**src/rtl/imem_program_loader_if.sv**
```systemverilog
// Byte-stream ingress and IMEM write port of the program loader.
// The loader connects through the slave modport (it consumes the byte
// stream and produces the IMEM writes); a stream source/IMEM model uses master.
interface imem_program_loader_if #(
  parameter int ADDR_WIDTH = 8
) ();

  logic                  in_valid;
  logic [7:0]            in_data;
  logic                  in_ready;
  logic                  imem_we;
  logic [ADDR_WIDTH-1:0] imem_addr;
  logic [31:0]           imem_wdata;

  modport slave (
    input  in_valid,
    input  in_data,
    output in_ready,
    output imem_we,
    output imem_addr,
    output imem_wdata
  );

  modport master (
    output in_valid,
    output in_data,
    input  in_ready,
    input  imem_we,
    input  imem_addr,
    input  imem_wdata
  );

endinterface

```
**src/rtl/imem_program_loader.sv**
```systemverilog
// imem_program_loader
// Receives a length-prefixed byte image (LEN_LO, LEN_HI, then 4*N data bytes,
// LSB first), assembles little-endian 32-bit words and writes them to
// consecutive IMEM word addresses starting at 0. The core is held in reset
// until the image is fully committed.
// Optional feature: define IMEM_LOADER_CHECKSUM_EN to require a trailing XOR
// checksum byte (XOR of all data bytes) before the image is accepted.
module imem_program_loader #(
  parameter int ADDR_WIDTH = 8
) (
  input  logic                 clk,
  input  logic                 reset,
  input  logic                 start,
  imem_program_loader_if.slave bus,
  output logic                 cpu_reset_hold,
  output logic                 done,
  output logic                 error
);

  // Largest accepted word count; one more would overrun the IMEM.
  localparam logic [16:0] MAX_WORDS = 17'd1 << ADDR_WIDTH;

  typedef enum logic [2:0] {
    ST_IDLE  = 3'd0,
    ST_LEN0  = 3'd1,
    ST_LEN1  = 3'd2,
    ST_DATA  = 3'd3,
    ST_CHK   = 3'd4,
    ST_DONE  = 3'd5,
    ST_ERROR = 3'd6
  } state_t;

  state_t                state_r;
  logic [15:0]           len_r;
  logic [ADDR_WIDTH-1:0] word_idx_r;
  logic [1:0]            byte_cnt_r;
  logic [23:0]           word_buf_r;

  logic                  transfer_s;
  logic [15:0]           len_s;
  logic [16:0]           len_ext_s;
  logic                  last_word_s;

`ifdef IMEM_LOADER_CHECKSUM_EN
  logic [7:0]            csum_r;

  // Running checksum update: XOR of every data byte seen so far.
  function automatic logic [7:0] xor_fold(input logic [7:0] acc, input logic [7:0] data_byte);
    return acc ^ data_byte;
  endfunction
`endif

  // Handshake decode, full word count as it completes, and last-word detect.
  always_comb begin
    transfer_s  = 1'b0;
    len_s       = 16'd0;
    len_ext_s   = 17'd0;
    last_word_s = 1'b0;
    if (bus.in_valid && bus.in_ready) begin
      transfer_s = 1'b1;
    end else begin
      transfer_s = 1'b0;
    end
    len_s       = {bus.in_data, len_r[7:0]};
    len_ext_s   = {1'b0, len_s};
    last_word_s = ({{(17-ADDR_WIDTH){1'b0}}, word_idx_r} == ({1'b0, len_r} - 17'd1));
  end

  // Loader FSM: stream parsing, word assembly, IMEM write strobe and status.
  always_ff @(posedge clk or negedge reset) begin
    if (!reset) begin
      state_r        <= ST_IDLE;
      len_r          <= 16'd0;
      word_idx_r     <= '0;
      byte_cnt_r     <= 2'd0;
      word_buf_r     <= 24'd0;
      bus.in_ready   <= 1'b0;
      bus.imem_we    <= 1'b0;
      bus.imem_addr  <= '0;
      bus.imem_wdata <= 32'd0;
      cpu_reset_hold <= 1'b1;
      done           <= 1'b0;
      error          <= 1'b0;
`ifdef IMEM_LOADER_CHECKSUM_EN
      csum_r         <= 8'd0;
`endif
    end else begin
      // The write strobe is a single-cycle pulse; address/data hold otherwise.
      bus.imem_we <= 1'b0;
      case (state_r)
        ST_IDLE: begin
          state_r      <= ST_LEN0;
          bus.in_ready <= 1'b1;
        end

        ST_LEN0: begin
          if (transfer_s) begin
            len_r[7:0] <= bus.in_data;
            state_r    <= ST_LEN1;
          end
        end

        ST_LEN1: begin
          if (transfer_s) begin
            len_r <= len_s;
            if (len_s == 16'd0) begin
`ifdef IMEM_LOADER_CHECKSUM_EN
              // Empty image still carries a checksum byte (expected 8'h00).
              state_r <= ST_CHK;
`else
              state_r      <= ST_DONE;
              done         <= 1'b1;
              bus.in_ready <= 1'b0;
`endif
            end else if (len_ext_s > MAX_WORDS) begin
              state_r      <= ST_ERROR;
              error        <= 1'b1;
              bus.in_ready <= 1'b0;
            end else begin
              state_r <= ST_DATA;
            end
          end
        end

        ST_DATA: begin
          if (transfer_s) begin
`ifdef IMEM_LOADER_CHECKSUM_EN
            csum_r <= xor_fold(csum_r, bus.in_data);
`endif
            byte_cnt_r <= byte_cnt_r + 2'd1;
            case (byte_cnt_r)
              2'd0: word_buf_r[7:0]   <= bus.in_data;
              2'd1: word_buf_r[15:8]  <= bus.in_data;
              2'd2: word_buf_r[23:16] <= bus.in_data;
              2'd3: begin
                // Fourth byte completes the word; it is written next cycle
                // while the stream keeps flowing.
                bus.imem_we    <= 1'b1;
                bus.imem_addr  <= word_idx_r;
                bus.imem_wdata <= {bus.in_data, word_buf_r};
                word_idx_r     <= word_idx_r + ADDR_WIDTH'(1'b1);
                if (last_word_s) begin
`ifdef IMEM_LOADER_CHECKSUM_EN
                  state_r <= ST_CHK;
`else
                  state_r      <= ST_DONE;
                  done         <= 1'b1;
                  bus.in_ready <= 1'b0;
`endif
                end
              end
              default: word_buf_r <= word_buf_r;
            endcase
          end
        end

`ifdef IMEM_LOADER_CHECKSUM_EN
        ST_CHK: begin
          if (transfer_s) begin
            bus.in_ready <= 1'b0;
            if (bus.in_data == csum_r) begin
              state_r <= ST_DONE;
              done    <= 1'b1;
            end else begin
              // Words already written stay in IMEM; the core remains held.
              state_r <= ST_ERROR;
              error   <= 1'b1;
            end
          end
        end
`endif

        ST_DONE, ST_ERROR: begin
          if (start) begin
            state_r        <= ST_LEN0;
            bus.in_ready   <= 1'b1;
            done           <= 1'b0;
            error          <= 1'b0;
            cpu_reset_hold <= 1'b1;
            len_r          <= 16'd0;
            word_idx_r     <= '0;
            byte_cnt_r     <= 2'd0;
`ifdef IMEM_LOADER_CHECKSUM_EN
            csum_r         <= 8'd0;
`endif
          end else begin
            // Core is released only once the image is committed (the cycle
            // after entering DONE, i.e. after the final write pulse).
            cpu_reset_hold <= (state_r == ST_ERROR);
          end
        end

        default: begin
          state_r        <= ST_IDLE;
          bus.in_ready   <= 1'b0;
          cpu_reset_hold <= 1'b1;
          done           <= 1'b0;
          error          <= 1'b0;
        end
      endcase
    end
  end

endmodule

```
**src/flat_wrapper.sv**
```systemverilog
// flat-port wrapper written by rule: the top's interface ports become plain ports
module imem_program_loader_flat 
#(
  parameter int ADDR_WIDTH = 8
)
  (clk, reset, start, cpu_reset_hold, done, error, bus_in_valid, bus_in_data, bus_in_ready, bus_imem_we, bus_imem_addr, bus_imem_wdata);
  imem_program_loader_if #(.ADDR_WIDTH(ADDR_WIDTH)) bus_i ();
  input  logic clk;
  input  logic reset;
  input  logic start;
  output logic cpu_reset_hold;
  output logic done;
  output logic error;
  input wire logic [$bits(bus_i.in_valid)-1:0] bus_in_valid;
  input wire logic [$bits(bus_i.in_data)-1:0] bus_in_data;
  output wire logic [$bits(bus_i.in_ready)-1:0] bus_in_ready;
  output wire logic [$bits(bus_i.imem_we)-1:0] bus_imem_we;
  output wire logic [$bits(bus_i.imem_addr)-1:0] bus_imem_addr;
  output wire logic [$bits(bus_i.imem_wdata)-1:0] bus_imem_wdata;
  assign bus_i.in_valid = bus_in_valid;
  assign bus_i.in_data = bus_in_data;
  assign bus_in_ready = bus_i.in_ready;
  assign bus_imem_we = bus_i.imem_we;
  assign bus_imem_addr = bus_i.imem_addr;
  assign bus_imem_wdata = bus_i.imem_wdata;
  imem_program_loader #(.ADDR_WIDTH(ADDR_WIDTH)) u_core (.clk(clk), .reset(reset), .start(start), .bus(bus_i), .cpu_reset_hold(cpu_reset_hold), .done(done), .error(error));
endmodule
```
**config.mk**
```make
export PLATFORM = asap7
export DESIGN_NAME = imem_program_loader_flat
export DESIGN_NICKNAME = d
export VERILOG_FILES = /design/src/rtl/imem_program_loader_if.sv /design/src/rtl/imem_program_loader.sv /design/src/flat_wrapper.sv
export SDC_FILE = /design/constraint.sdc
export NUM_CORES = 1
export LEC_CHECK = 0
export ABC_AREA = 1
export BUFFER_PORTS_ARGS = -buffer_cell BUFx2_ASAP7_75t_R
export CAP_MARGIN = 0
export CELL_PAD_IN_SITES_DETAIL_PLACEMENT = 1
export CELL_PAD_IN_SITES_GLOBAL_PLACEMENT = 2
export CORE_ASPECT_RATIO = 1.75
export CORE_UTILIZATION = 40
export CORNER = WC
export DETAILED_ROUTE_END_ITERATION = 7
export GPL_ROUTABILITY_DRIVEN = 0
export MAX_ROUTING_LAYER = M5
export PLACE_DENSITY = 0.85
export SKIP_CTS_REPAIR_TIMING = 1
export SKIP_LAST_GASP = 1
export SLEW_MARGIN = 5
export SYNTH_ARGS = -nofsm -noshare
export SYNTH_HDL_FRONTEND = slang
export SYNTH_SLANG_ARGS = --single-unit
```
**constraint.sdc**
```tcl
# times in ps, capacitances in fF
create_clock -name clk -period 1280 [get_ports clk]
set_input_delay 256 -clock clk [delete_from_list [all_inputs] [get_ports clk]]
set_output_delay 256 -clock clk [all_outputs]
set_load 1 [all_outputs]
```
Yosys cells after proc, flatten, opt, wreduce, memory -nomap -nowiden
Index checks and enable logic that the tools add are counted.

word-level totals
  bits in writable memories = 0
  bits in registers = 98
  bits in latches = 0
  output and inout port bits = 45
  memories kept = 0
  bits in read-only memories = 0
  input port bits = 12
  word-level logic and storage cells = 111

cells by class
  add/sub/neg operators = 3
  $mul = 0
  bitwise operators = 4
  reductions and logical operators = 23
  shift operators = 0
  eq/ne operators = 19
  multiplexer cells = 46
  div/mod/pow operators = 0
  magnitude comparators = 1

operators with widths
  operator                                                         count
  2-to-1 mux 16 bit                                                2
  2-to-1 mux 8 bit                                                 4
  case mux 8 bit (2 select lines)                                  2
  2-to-1 mux 3 bit                                                 8
  case mux 8 bit (3 select lines)                                  1
  2-to-1 mux 1 bit                                                 21
  AND reduction 3 bit                                              6
  == test 8 x 17 -> 1 bit                                          1
  subtractor 16 x 1 -> 17 bit (second input constant)              1
  greater-than comparator 16 x 9 -> 1 bit (second input constant)  1
  logical NOT 16 bit                                               1
  case mux 3 bit (5 select lines)                                  1
  != test 2 x 1 -> 1 bit (second input constant)                   7
  AND reduction 7 bit                                              2
  adder 8 x 1 -> 8 bit (second input constant)                     1
  AND reduction 4 bit                                              2
  == test 3 x 2 -> 1 bit (second input constant)                   2
  == test 3 bit (second input constant)                            2
  AND reduction 6 bit                                              1
  nonzero test 2 bit                                               3
  case mux 1 bit (5 select lines)                                  1
  AND reduction 5 bit                                              1
  == test 2 bit (second input constant)                            2
  2-to-1 mux 2 bit                                                 2
  16 further kinds                                                 21

Depth between registers and ports, before layout
Gate-level depths: netlist of run 1.

  depth in word-level cells = 6
  gate-level depth with buffers = 13
  depth with buffers taken out = 12

Least setup slack after synthesis of run 1
Ideal clock, no wire load.

  kind = input port to flip-flop
  start = input bus_in_valid
  end = register u_core.word_idx_r[3]
  path buffers = 1
  arrival = 580.9 ps
  setup time = 33.3 ps
  setup slack = 665.8 ps
  stages = 11
  data required time = 1,246.7 ps
  path through = INVx1 NOR2x1 NAND2x1 NOR2x1 INVx1 AO21x1 NOR2x2 AND2x2 INVx1 AO32x1 BUFx2

on the way
  longest elaborated chain between the ends = 4

RTL lines
  item                                     RTL line                    text
  start: declaration                       flat_wrapper.sv:14          input wire logic [$bits(bus_i.in_valid)-1:0] bus_in_valid;
  logical AND 1 bit                        imem_program_loader.sv:59   if (bus.in_valid && bus.in_ready) begin
  2-to-1 mux 1 bit                         imem_program_loader.sv:59
  != test 2 x 1 -> 1 bit (no source line)  -
  AND reduction 4 bit (no source line)     -
  end signal: assignment                   imem_program_loader.sv:141  word_idx_r <= word_idx_r + ADDR_WIDTH'(1'b1);
  end: declaration                         imem_program_loader.sv:35   logic [ADDR_WIDTH-1:0] word_idx_r;

Every way passes these cells.
A chain may end at the register's enable or synchronous reset.

Final worst setup path of run 1
  start = input bus_in_valid
  end = register u_core.bus.imem_wdata[6] (netlist name)

on the way
  longest elaborated chain between the ends = 3

RTL lines
  item                                  RTL line
  logical AND 1 bit                     imem_program_loader.sv:59
  2-to-1 mux 1 bit                      imem_program_loader.sv:59
  AND reduction 3 bit (no source line)  -

Every way passes these cells.

==> results of run 1 <==
==> synthesized netlist by cell type, types with 4 or more instances <==
cell         number
BUFx2            15
XNOR2x2           4
OA21x2            6
AO21x1           88
AND2x2           16
OR3x1             9
DFFASRHQNx1      98
AND3x1           25
AOI21x1          13
OAI21x1          16
NAND2x2           4
NAND2x1          40
XOR2x2            5
NAND3x1          11
BUFx3             8
NOR2x1          102
INVx1           102
==> worst register-to-register path, stage delays in order (launching register included) <==
cell	delay, ps
DFFASRHQNx1	133
INVx1	50
NOR2x1	43
INVx1	27
NOR2x1	31
INVx1	35
NOR2x1	32
INVx3	92
BUFx2	101
AO21x1	43
==> logic make-up after synthesis <==
kind of cell	after synthesis	synth area share, %
simple gates	216	26.36
buf+inv	129	8.392
compound gates	128	15.71
flops	98	47.20
xor+xnor	11	2.279
other cells	1	0.05558
==> per-layer routing <==
metal	vias up	GRT usage [%]	routed length, µm
M1	1993	-	-
M2	2932	15.18	558
M3	167	18.90	952
M4	35	1.270	78
M5	0	2.083	38
M6	0	-	0
M7	-	-	0
==> flip-flops by register name, indices dropped and copies added, names as in the netlist <==
name,cells
u_core.bus.imem_wdata,32
u_core.word_buf_r,24
u_core.len_r,16
u_core.bus.imem_addr,8
u_core.word_idx_r,8
u_core.state_r,3
u_core.byte_cnt_r,2
u_core.bus.imem_we,1
u_core.bus.in_ready,1
u_core.cpu_reset_hold,1
u_core.done,1
u_core.error,1
==> through the flow <==
step                      setup slack (ps)  area, µm²  instances  util [%]  hold WS (ps)
final                                643.9      91.14        866     47.14         85.08
after global routing                 627.6      91.14        866     47.14         89.99
after CTS                            642.0      91.14        866     47.14         84.84
after detailed placement             535.3      89.33        851     46.21         85.45
after global placement               547.6      89.33        851     46.21         83.98
after floorplan                      665.8      82.95        680         -         80.24
==> path summary, 6_finish.rpt <==
| path | slack [ps] | cells past startpoint | from | endpoint |
|---|---|---|---|---|
| worst max-delay path | 644 | 10 | bus_in_valid | u_core.bus.imem_wdata[6] |
| worst min-delay path | 85 | 1 | u_core.len_r[15] | u_core.len_r[15] |
| worst max register to register | 666 | 9 | u_core.state_r[2] | u_core.bus.imem_wdata[6] |
| worst min register to register | 85 | 1 | u_core.len_r[15] | u_core.len_r[15] |
| max in group asynchronous | 882 | 2 | reset | u_core.bus.imem_wdata[26] |
| min in group asynchronous | 185 | 1 | reset | u_core.bus.imem_wdata[12] |
==> final cells by class <==
| type | count | share of cell area (%) |
|---|---|---|
| Timing Repair Buffer | 59 | 4.767 |
| Tap cell | 136 | 4.351 |
| Inverter | 105 | 5.135 |
| Multi-Input combinational cell | 355 | 38.30 |
| Clock inverter | 2 | 0.2240 |
| Clock buffer | 13 | 1.760 |
| Sequential cell | 98 | 40.76 |
| Tie cell | 98 | 4.703 |
==> report_power, final <==
group | switching, µW | internal [µW] | total [µW]
Sequential | 21.7 | 94.1 | 116
Combinational | 86.7 | 67.5 | 155
Clock | 23.0 | 19.0 | 42.1
==> cells in the final DEF, fill, tap and decap left out <==
| master | instances |
|---|---|
| OR4x1 | 1 |
| NOR3x1 | 3 |
| BUFx4 | 10 |
| NAND3x1 | 11 |
| XOR2x1 | 1 |
| INVx1 | 102 |
| XNOR2x2 | 4 |
| NAND2x1 | 40 |
| AO32x1 | 2 |
| NOR3x2 | 1 |
| NAND2x2 | 4 |
| AO221x1 | 1 |
| OAI22x1 | 1 |
| OA21x2 | 6 |
| NOR2x2 | 3 |
| DFFASRHQNx1 | 98 |
| TIEHIx1 | 98 |
| XOR2x2 | 5 |
| INVx4 | 1 |
| AOI21x1 | 13 |
| OAI21x1 | 16 |
| AO21x1 | 88 |
| XNOR2x1 | 1 |
| INVx3 | 1 |
| INVx5 | 2 |
| BUFx10 | 3 |
| INVx2 | 1 |
| AOI22x1 | 1 |
| NOR2x1 | 102 |
| BUFx2 | 58 |
| OR3x1 | 9 |
| AND2x2 | 16 |
| AND3x1 | 25 |
| NAND3x2 | 1 |
| BUFx3 | 1 |
==> reports/summary.txt, run 1 <==
Synth top area share = 47.20%
Fin nets = 738
Critical Path, Cell by Cell = BUFx2, INVx1, NOR2x1, NAND2x1, NOR2x1, INVx1, NOR2x1, INVx3, BUFx2, AO21x1
Post-synth top flop = DFFASRHQNx1
P&R area growth vs syn = 15.80%
Total CTS buffers = 9
Final period util = 49.69%
Crit path max-delay cell type = BUFx2
CTS sink count = 98
Library cells used by synthesis = 32
Ant. Diodes = 0
Pre-antenna DRT Iters = 4
Yosys warning total = 1
Final Max Slew Viols = 0
Total Routing Usage GR = 10.18%
Routed len/inst = 1.880 µm
Asr flop ratio synth = 100.0%
Clk Latency, worst-skew pair = 96 ps
Synth area leader = DFFASRHQNx1
Fin Setup TNS = 0 ps
RSZ-0062 raised after global routing = false
Multi-input combinational cell area = 34.90 µm²
Synth Cell Area = 78.70 µm²
Die Ht = 20.56 µm
Routed Antenna Nets = 0
Synth Register Bits = 98
Fmax = 1.572 GHz
Slowest stage delay, CP = 97 ps
Cell mode on critical path = NOR2x1
CP Buf/Inv Count = 5
Htree depth = 3
WP data arrival = 702 ps
Maximum clock path buffer count = 2
Power Density = 3434 nW/µm²
Floorplan row count = 68
CP endpoint kind = flop
CTS clk-pin slew, worst paths = 44 ps
CTS tree = built
Req. time, crit path = 1346 ps
First-pass GRT wire length = 2615 µm
Largest net degree at the start of global routing = 54
DP HPWL = 1279 µm
Drt initial violations = 80
Total global routing overflow = 0
Drc violations = 0
Max capacitance violation total = 0
Clk_skew = 7.639 ps
Ratio of cells with drive above 1 in the final layout = 16.03%
Type of the tightest min-delay check = flop to flop
Status = finished clean
Root Driver = BUFx4
Number of port buffers = 56
Die width = 12.60 µm
Sequential share of the synthesized area = 47.20%
Total power draw = 313.0 µW
Worst path top cell family by delay = buffers and inverters
I/O Pins = 57
Relative slew slack = 22.30%
CP Launch Type = input pin
DR vias = 5127
Register area = 37.15 µm²
Critical path type = input pin to flop
Synthesized area per cell = 0.1350 µm²
Total Wirelength = 1628 µm
Die area = 259.1 µm²
Largest cells by area after synthesis = DFFASRHQNx1 (47%), NOR2x1 (11%), AO21x1 (9.8%)
Worst-margin pin slew = 248.6 ps
Hold Violations, Final = 0
Mapped Cells = 583
Total core area = 193.3 µm²
Crit-path max FO = 42
Vias per cell = 5.920
Initial Util = 40.71%
Worst IR Drop VDD = 1.263 mV
Fillers = 1320
Pleak = 0.8518 µW
Setup-failing EPs final = 0
Fin crit period = 636.1 ps
Number of global-route vias before repair = 5188
(Power assumes the default switching activity.)
==> inputs of run 2 (changes only) <==
--- a/config.mk
+++ b/config.mk
@@ -11,12 +11,12 @@
 export CELL_PAD_IN_SITES_DETAIL_PLACEMENT = 1
 export CELL_PAD_IN_SITES_GLOBAL_PLACEMENT = 2
 export CORE_ASPECT_RATIO = 1.75
-export CORE_UTILIZATION = 40
+export CORE_UTILIZATION = 36
 export CORNER = WC
 export DETAILED_ROUTE_END_ITERATION = 7
 export GPL_ROUTABILITY_DRIVEN = 0
 export MAX_ROUTING_LAYER = M5
-export PLACE_DENSITY = 0.85
+export PLACE_DENSITY = 0.81
 export SKIP_CTS_REPAIR_TIMING = 1
 export SKIP_LAST_GASP = 1
 export SLEW_MARGIN = 5
==> constraint.sdc (replaced) <==
# times in ps, capacitances in fF
create_clock -name clk -period 540 [get_ports clk]
set_input_delay 108 -clock clk [delete_from_list [all_inputs] [get_ports clk]]
set_output_delay 108 -clock clk [all_outputs]
set_load 1 [all_outputs]
==> reports/summary.txt, run 2 (same netlist as run 1, synthesis figures left out) <==
Status = finished clean
Root Driver = BUFx4
First-pass GRT wire length = 2796 µm
Largest regs = u_core.bus.imem_wdata (32), u_core.word_buf_r (24), u_core.len_r (16)
Max reg flops = 32
Layout Utilization = 43.59%
Final period util = 97.08%
Routed Antenna Nets = 0
Drc violations = 0
R2r setup slk = 16 ps
Pre-antenna DRT Iters = 4
Die area = 284.0 µm²
Drt initial violations = 70
Crit-path max FO = 9
M2 wire length = 579 µm
Sw frac = 42.73%
Die width = 13.18 µm
Net Sw Power = 329.5 µW
Total Wirelength = 1778 µm
WP data arrival = 596 ps
P&R area growth vs syn = 19.77%
Placed Instances = 878
Hold Violations, Final = 0
CTS tree = built
CP Launch Type = flop
Total power draw = 771.1 µW
Routed len/inst = 1.969 µm
Final Max Slew Viols = 0
Logic pwr share = 52.6%
CTS clk-pin slew, worst paths = 46 ps
Htree depth = 3
Total core area = 216.3 µm²
Power Density = 8181 nW/µm²
Commonest non-fill, non-tap cells in the layout = NOR2x1 (101), INVx1 (100), DFFASRHQNx1 (98), TIEHIx1 (98), AO21x1 (88)
Die Ht = 21.56 µm
Number of global-route vias before repair = 5317
Fin cells = 903
Fillers = 1461
Total Routing Usage GR = 10.27%
Setup-failing EPs final = 0
Internal Power = 440.7 µW
Req. time, crit path = 611 ps
Clk pwr share = 12.9%
DP HPWL = 1403 µm
Fmax = 1.907 GHz
CTS sink count = 98
Ant. Diodes = 0
DR vias = 5329
Fin nets = 766
Number of port buffers = 56
Register name with the most flops = u_core.bus.imem_wdata
Type of the tightest min-delay check = input pin to asynchronous set/reset pin
Critical path type = flop to flop
Initial Util = 36.39%
Max capacitance violation total = 0
Most common cell after layout, fill and taps aside = NOR2x1
Pre-CTS setup slack = 12.48 ps
Clk Latency, worst-skew pair = 98 ps
Clk_skew = 8.093 ps
Largest net degree at the start of global routing = 50
Worst IR Drop VDD = 3.210 mV
Pleak = 0.9009 µW
Total CTS buffers = 9
Floorplan row count = 72
RSZ-0062 raised after global routing = true
Setup ws final = 15.75 ps
Wire length on M4 = 75 µm
Reg power frac = 34.5%
Worst-margin pin slew = 175.2 ps
Fin crit period = 524.3 ps
Relative slew slack = 45.26%
Maximum clock path buffer count = 2
Vias per cell = 5.901
Ratio of cells with drive above 1 in the final layout = 20.03%
M3 WL = 1050 µm
CP endpoint kind = flop
I/O Pins = 57
Total global routing overflow = 0
==> run 2: cell types whose count changed in the layout (fill, tap and decap cells not counted), sizes merged <==
cell     change
CKINVDC      +1
BUF         +27
INV          +1
==> run 2: path summary, 6_finish.rpt <==
| check | start | end | cells past startpoint |
|---|---|---|---|
| setup / recovery | u_core.state_r[1] | u_core.len_r[8] | 8 |
| hold reg to reg | u_core.bus.imem_addr[0] | u_core.bus.imem_addr[0] | 1 |
| hold / removal | reset | u_core.bus.imem_wdata[2] | 1 |
| max in group asynchronous | reset | u_core.bus.imem_addr[0] | 2 |
| min in group clk | bus_in_data[6] | u_core.bus.imem_wdata[30] | 2 |
| setup reg to reg | u_core.state_r[1] | u_core.len_r[8] | 8 |
==> run 2: final cells by class <==
type / instances / area (µm²) / area share, %
Multi-Input combinational cell: 355 / 35.21 / 37.35
Clock buffer: 12 / 1.400 / 1.485
Tie cell: 98 / 4.287 / 4.548
Inverter: 105 / 4.709 / 4.996
Tap cell: 144 / 4.199 / 4.455
Timing Repair Buffer: 87 / 6.721 / 7.131
Sequential cell: 98 / 37.15 / 39.41
Clock inverter: 4 / 0.5832 / 0.6187
==> run 2: per-layer routing <==
metal | share of wire (%) | global-route usage [%]
M7 | 0 | -
M6 | 0 | -
M5 | 4.2 | 2.872
M4 | 4.2 | 1.232
M3 | 59 | 19.31
M2 | 33 | 14.42
==> run 2: per-stage QoR <==
stage	TNS (ps)	hold slack, ps	cell area [µm²]
floorplan	0	65.16	82.95
global placement	0	83.25	91.11
detailed placement	0	85.24	91.11
CTS	0	38.42	93.09
global route	-0.2177	36.11	94.26
finish	0	37.53	94.26
==> run 2: critical path, stage by stage (launching register included) <==
cell and delay (ps):
DFFASRHQNx1 128, XNOR2x1 53, NOR2x1 27, AND2x2 43
AO21x1 44, OR3x1 85, INVx4 40, AND3x1 46
AO21x1 27
==> run 2: power groups by stage <==
stage / registers [µW] / clock network, µW / logic (µW)
4_1_cts: 267 / 101 / 388
5_1_grt: 270 / 106 / 426
3_3_place_gp: 271 / 0 / 381
6_report: 266 / 99.4 / 406
3_5_place_dp: 272 / 0 / 386
2_1_floorplan: 266 / 0 / 319
==> inputs of run 3 (changes only) <==
--- a/config.mk
+++ b/config.mk
@@ -6,6 +6,7 @@
 export NUM_CORES = 1
 export LEC_CHECK = 0
 export ABC_AREA = 1
+export ABC_CLOCK_PERIOD_IN_PS = 540
 export BUFFER_PORTS_ARGS = -buffer_cell BUFx2_ASAP7_75t_R
 export CAP_MARGIN = 0
 export CELL_PAD_IN_SITES_DETAIL_PLACEMENT = 1
@@ -17,6 +18,7 @@
 export GPL_ROUTABILITY_DRIVEN = 0
 export MAX_ROUTING_LAYER = M5
 export PLACE_DENSITY = 0.81
+export REMOVE_ABC_BUFFERS = 1
 export SKIP_CTS_REPAIR_TIMING = 1
 export SKIP_LAST_GASP = 1
 export SLEW_MARGIN = 5
==> reports/summary.txt, run 3 (same netlist as run 1, synthesis figures left out) <==
Register area = 37.15 µm²
Worst path top cell family by delay = simple AND/OR/NAND/NOR gates
Routed len/inst = 1.911 µm
Worst-margin pin slew = 198.0 ps
CTS clk-pin slew, worst paths = 47 ps
Max capacitance violation total = 0
Initial Util = 36.39%
Relative slew slack = 38.14%
Die area = 284.0 µm²
Fmax = 1.894 GHz
Number of port buffers = 56
Wire length on M4 = 75 µm
Power Density = 8114 nW/µm²
CP Launch Type = flop
DP HPWL = 1333 µm
Total CTS buffers = 9
Largest net degree at the start of global routing = 46
Routed Antenna Nets = 0
Grt M4 use = 1.689%
Clk_skew = 8.366 ps
Slowest stage delay, CP = 123 ps
Req. time, crit path = 615 ps
Fillers = 1435
Drt initial violations = 70
M2 Usage GRT = 14.20%
Type of the tightest min-delay check = input pin to asynchronous set/reset pin
M2 wire length = 585 µm
Multi-input combinational cell area = 35.27 µm²
Worst reg2reg endpoint = u_core.len_r[11]
Net Sw Power = 329.8 µW
Fin nets = 766
Root Driver = BUFx4
Fin crit period = 528.0 ps
Maximum clock path buffer count = 2
Floorplan row count = 72
Total power draw = 764.9 µW
Sw frac = 43.12%
CTS tree = built
Setup-failing EPs final = 0
Worst reg2reg path startpoint = u_core.state_r[1]
DR vias = 5229
CP Buf/Inv Count = 1
M3 WL = 1011 µm
CP endpoint kind = flop
Critical path type = flop to flop
Worst IR Drop VDD = 2.607 mV
Fin area = 94.27 µm²
Ratio of cells with drive above 1 in the final layout = 19.89%
Crit path max-delay cell type = DFFASRHQNx1
Die Ht = 21.56 µm
Total Wirelength = 1726 µm
Internal Power = 434.1 µW
Hold Violations, Final = 0
Pre-antenna DRT Iters = 3
P&R area growth vs syn = 19.78%
Die width = 13.18 µm
Ant. Diodes = 0
Layout Utilization = 43.59%
M3 Use GR = 18.62%
Setup ws final = 12.05 ps
Pre-CTS setup slack = 12.63 ps
Crit-path max FO = 9
Global routing's busiest layer = M3
WP data arrival = 603 ps
Vias per cell = 5.791
Clk pwr share = 12.6%
Pleak = 0.9091 µW
Reg power frac = 35.2%
Total Routing Usage GR = 10.01%
Drc violations = 0
CTS sink count = 98
Final Max Slew Viols = 0
Htree depth = 3
Most common cell after layout, fill and taps aside = INVx1
Fin Setup TNS = 0 ps
R2r setup slk = 12 ps
First-pass GRT wire length = 2729 µm
Total core area = 216.3 µm²
Commonest non-fill, non-tap cells in the layout = INVx1 (102), NOR2x1 (100), DFFASRHQNx1 (98), TIEHIx1 (98), AO21x1 (88)
I/O Pins = 57
Total global routing overflow = 0
Critical Path, Cell by Cell = XNOR2x1, NOR2x1, AND2x2, AO21x1, OR3x1, INVx4, AND3x1, AO21x1
Cell mode on critical path = AO21x1
Reg2Reg Depth = 8
Max reg flops = 32
Largest regs = u_core.bus.imem_wdata (32), u_core.word_buf_r (24), u_core.len_r (16)
Register name with the most flops = u_core.bus.imem_wdata
Dpl cell area = 91.23 µm²
Number of global-route vias before repair = 5346
Status = finished clean
Final period util = 97.77%
Logic pwr share = 52.2%
Clk Latency, worst-skew pair = 101 ps
[run 3: worst max-delay path by stage]
stage | start | to | slack [ps] | cells after the start
after CTS | u_core.len_r[2] | u_core.bus.in_ready | 10 | 11
final | u_core.state_r[1] | u_core.len_r[11] | 12 | 8
after floorplan | u_core.state_r[2] | u_core.bus.imem_addr[6] | -188 | 9
after global placement | bus_in_valid | u_core.word_idx_r[6] | 12 | 11
after global routing | u_core.len_r[1] | u_core.bus.in_ready | -6 | 12
after detailed placement | bus_in_valid | u_core.word_idx_r[6] | 13 | 11
[run 3: through the flow]
stage	instances	hold slack, ps
final	903	35.23
after global routing	903	28.16
after CTS	893	30.92
after floorplan	656	65.16
after global placement	877	83.37
after detailed placement	877	84.50
[run 3: final cells by class]
cell class | count | share of cell area [%]
clock buffers | 10 | 1.160
repair buffers | 87 | 7.191
clock inverters | 6 | 0.8661
multi-input cells | 355 | 37.41
inverters | 105 | 4.964
well taps | 144 | 4.454
flip-flops and latches | 98 | 39.41
tie cells | 98 | 4.547
[run 3: worst register-to-register path, stage by stage (launching register included)]
cell and delay (ps):
DFFASRHQNx1 123, XNOR2x1 54, NOR2x1 38, AND2x2 47, AO21x1 44, OR3x1 86
INVx4 42, AND3x1 45, AO21x1 24
[run 3: power by group through the flow]
stage | clock (µW) | combinational [µW] | sequential, µW
after global placement | 0 | 377 | 273
after floorplan | 0 | 304 | 272
final | 96.3 | 399 | 270
after CTS | 98.6 | 387 | 269
after global routing | 103 | 421 | 273
after detailed placement | 0 | 385 | 273
[run 3: metal layers]
| metal | vias up | part of all wire [%] |
|---|---|---|
| M1 | 2049 | - |
| M2 | 2981 | 34 |
| M3 | 157 | 59 |
| M4 | 42 | 4.3 |
| M5 | 0 | 3.1 |
| M6 | 0 | 0 |
| M7 | - | 0 |
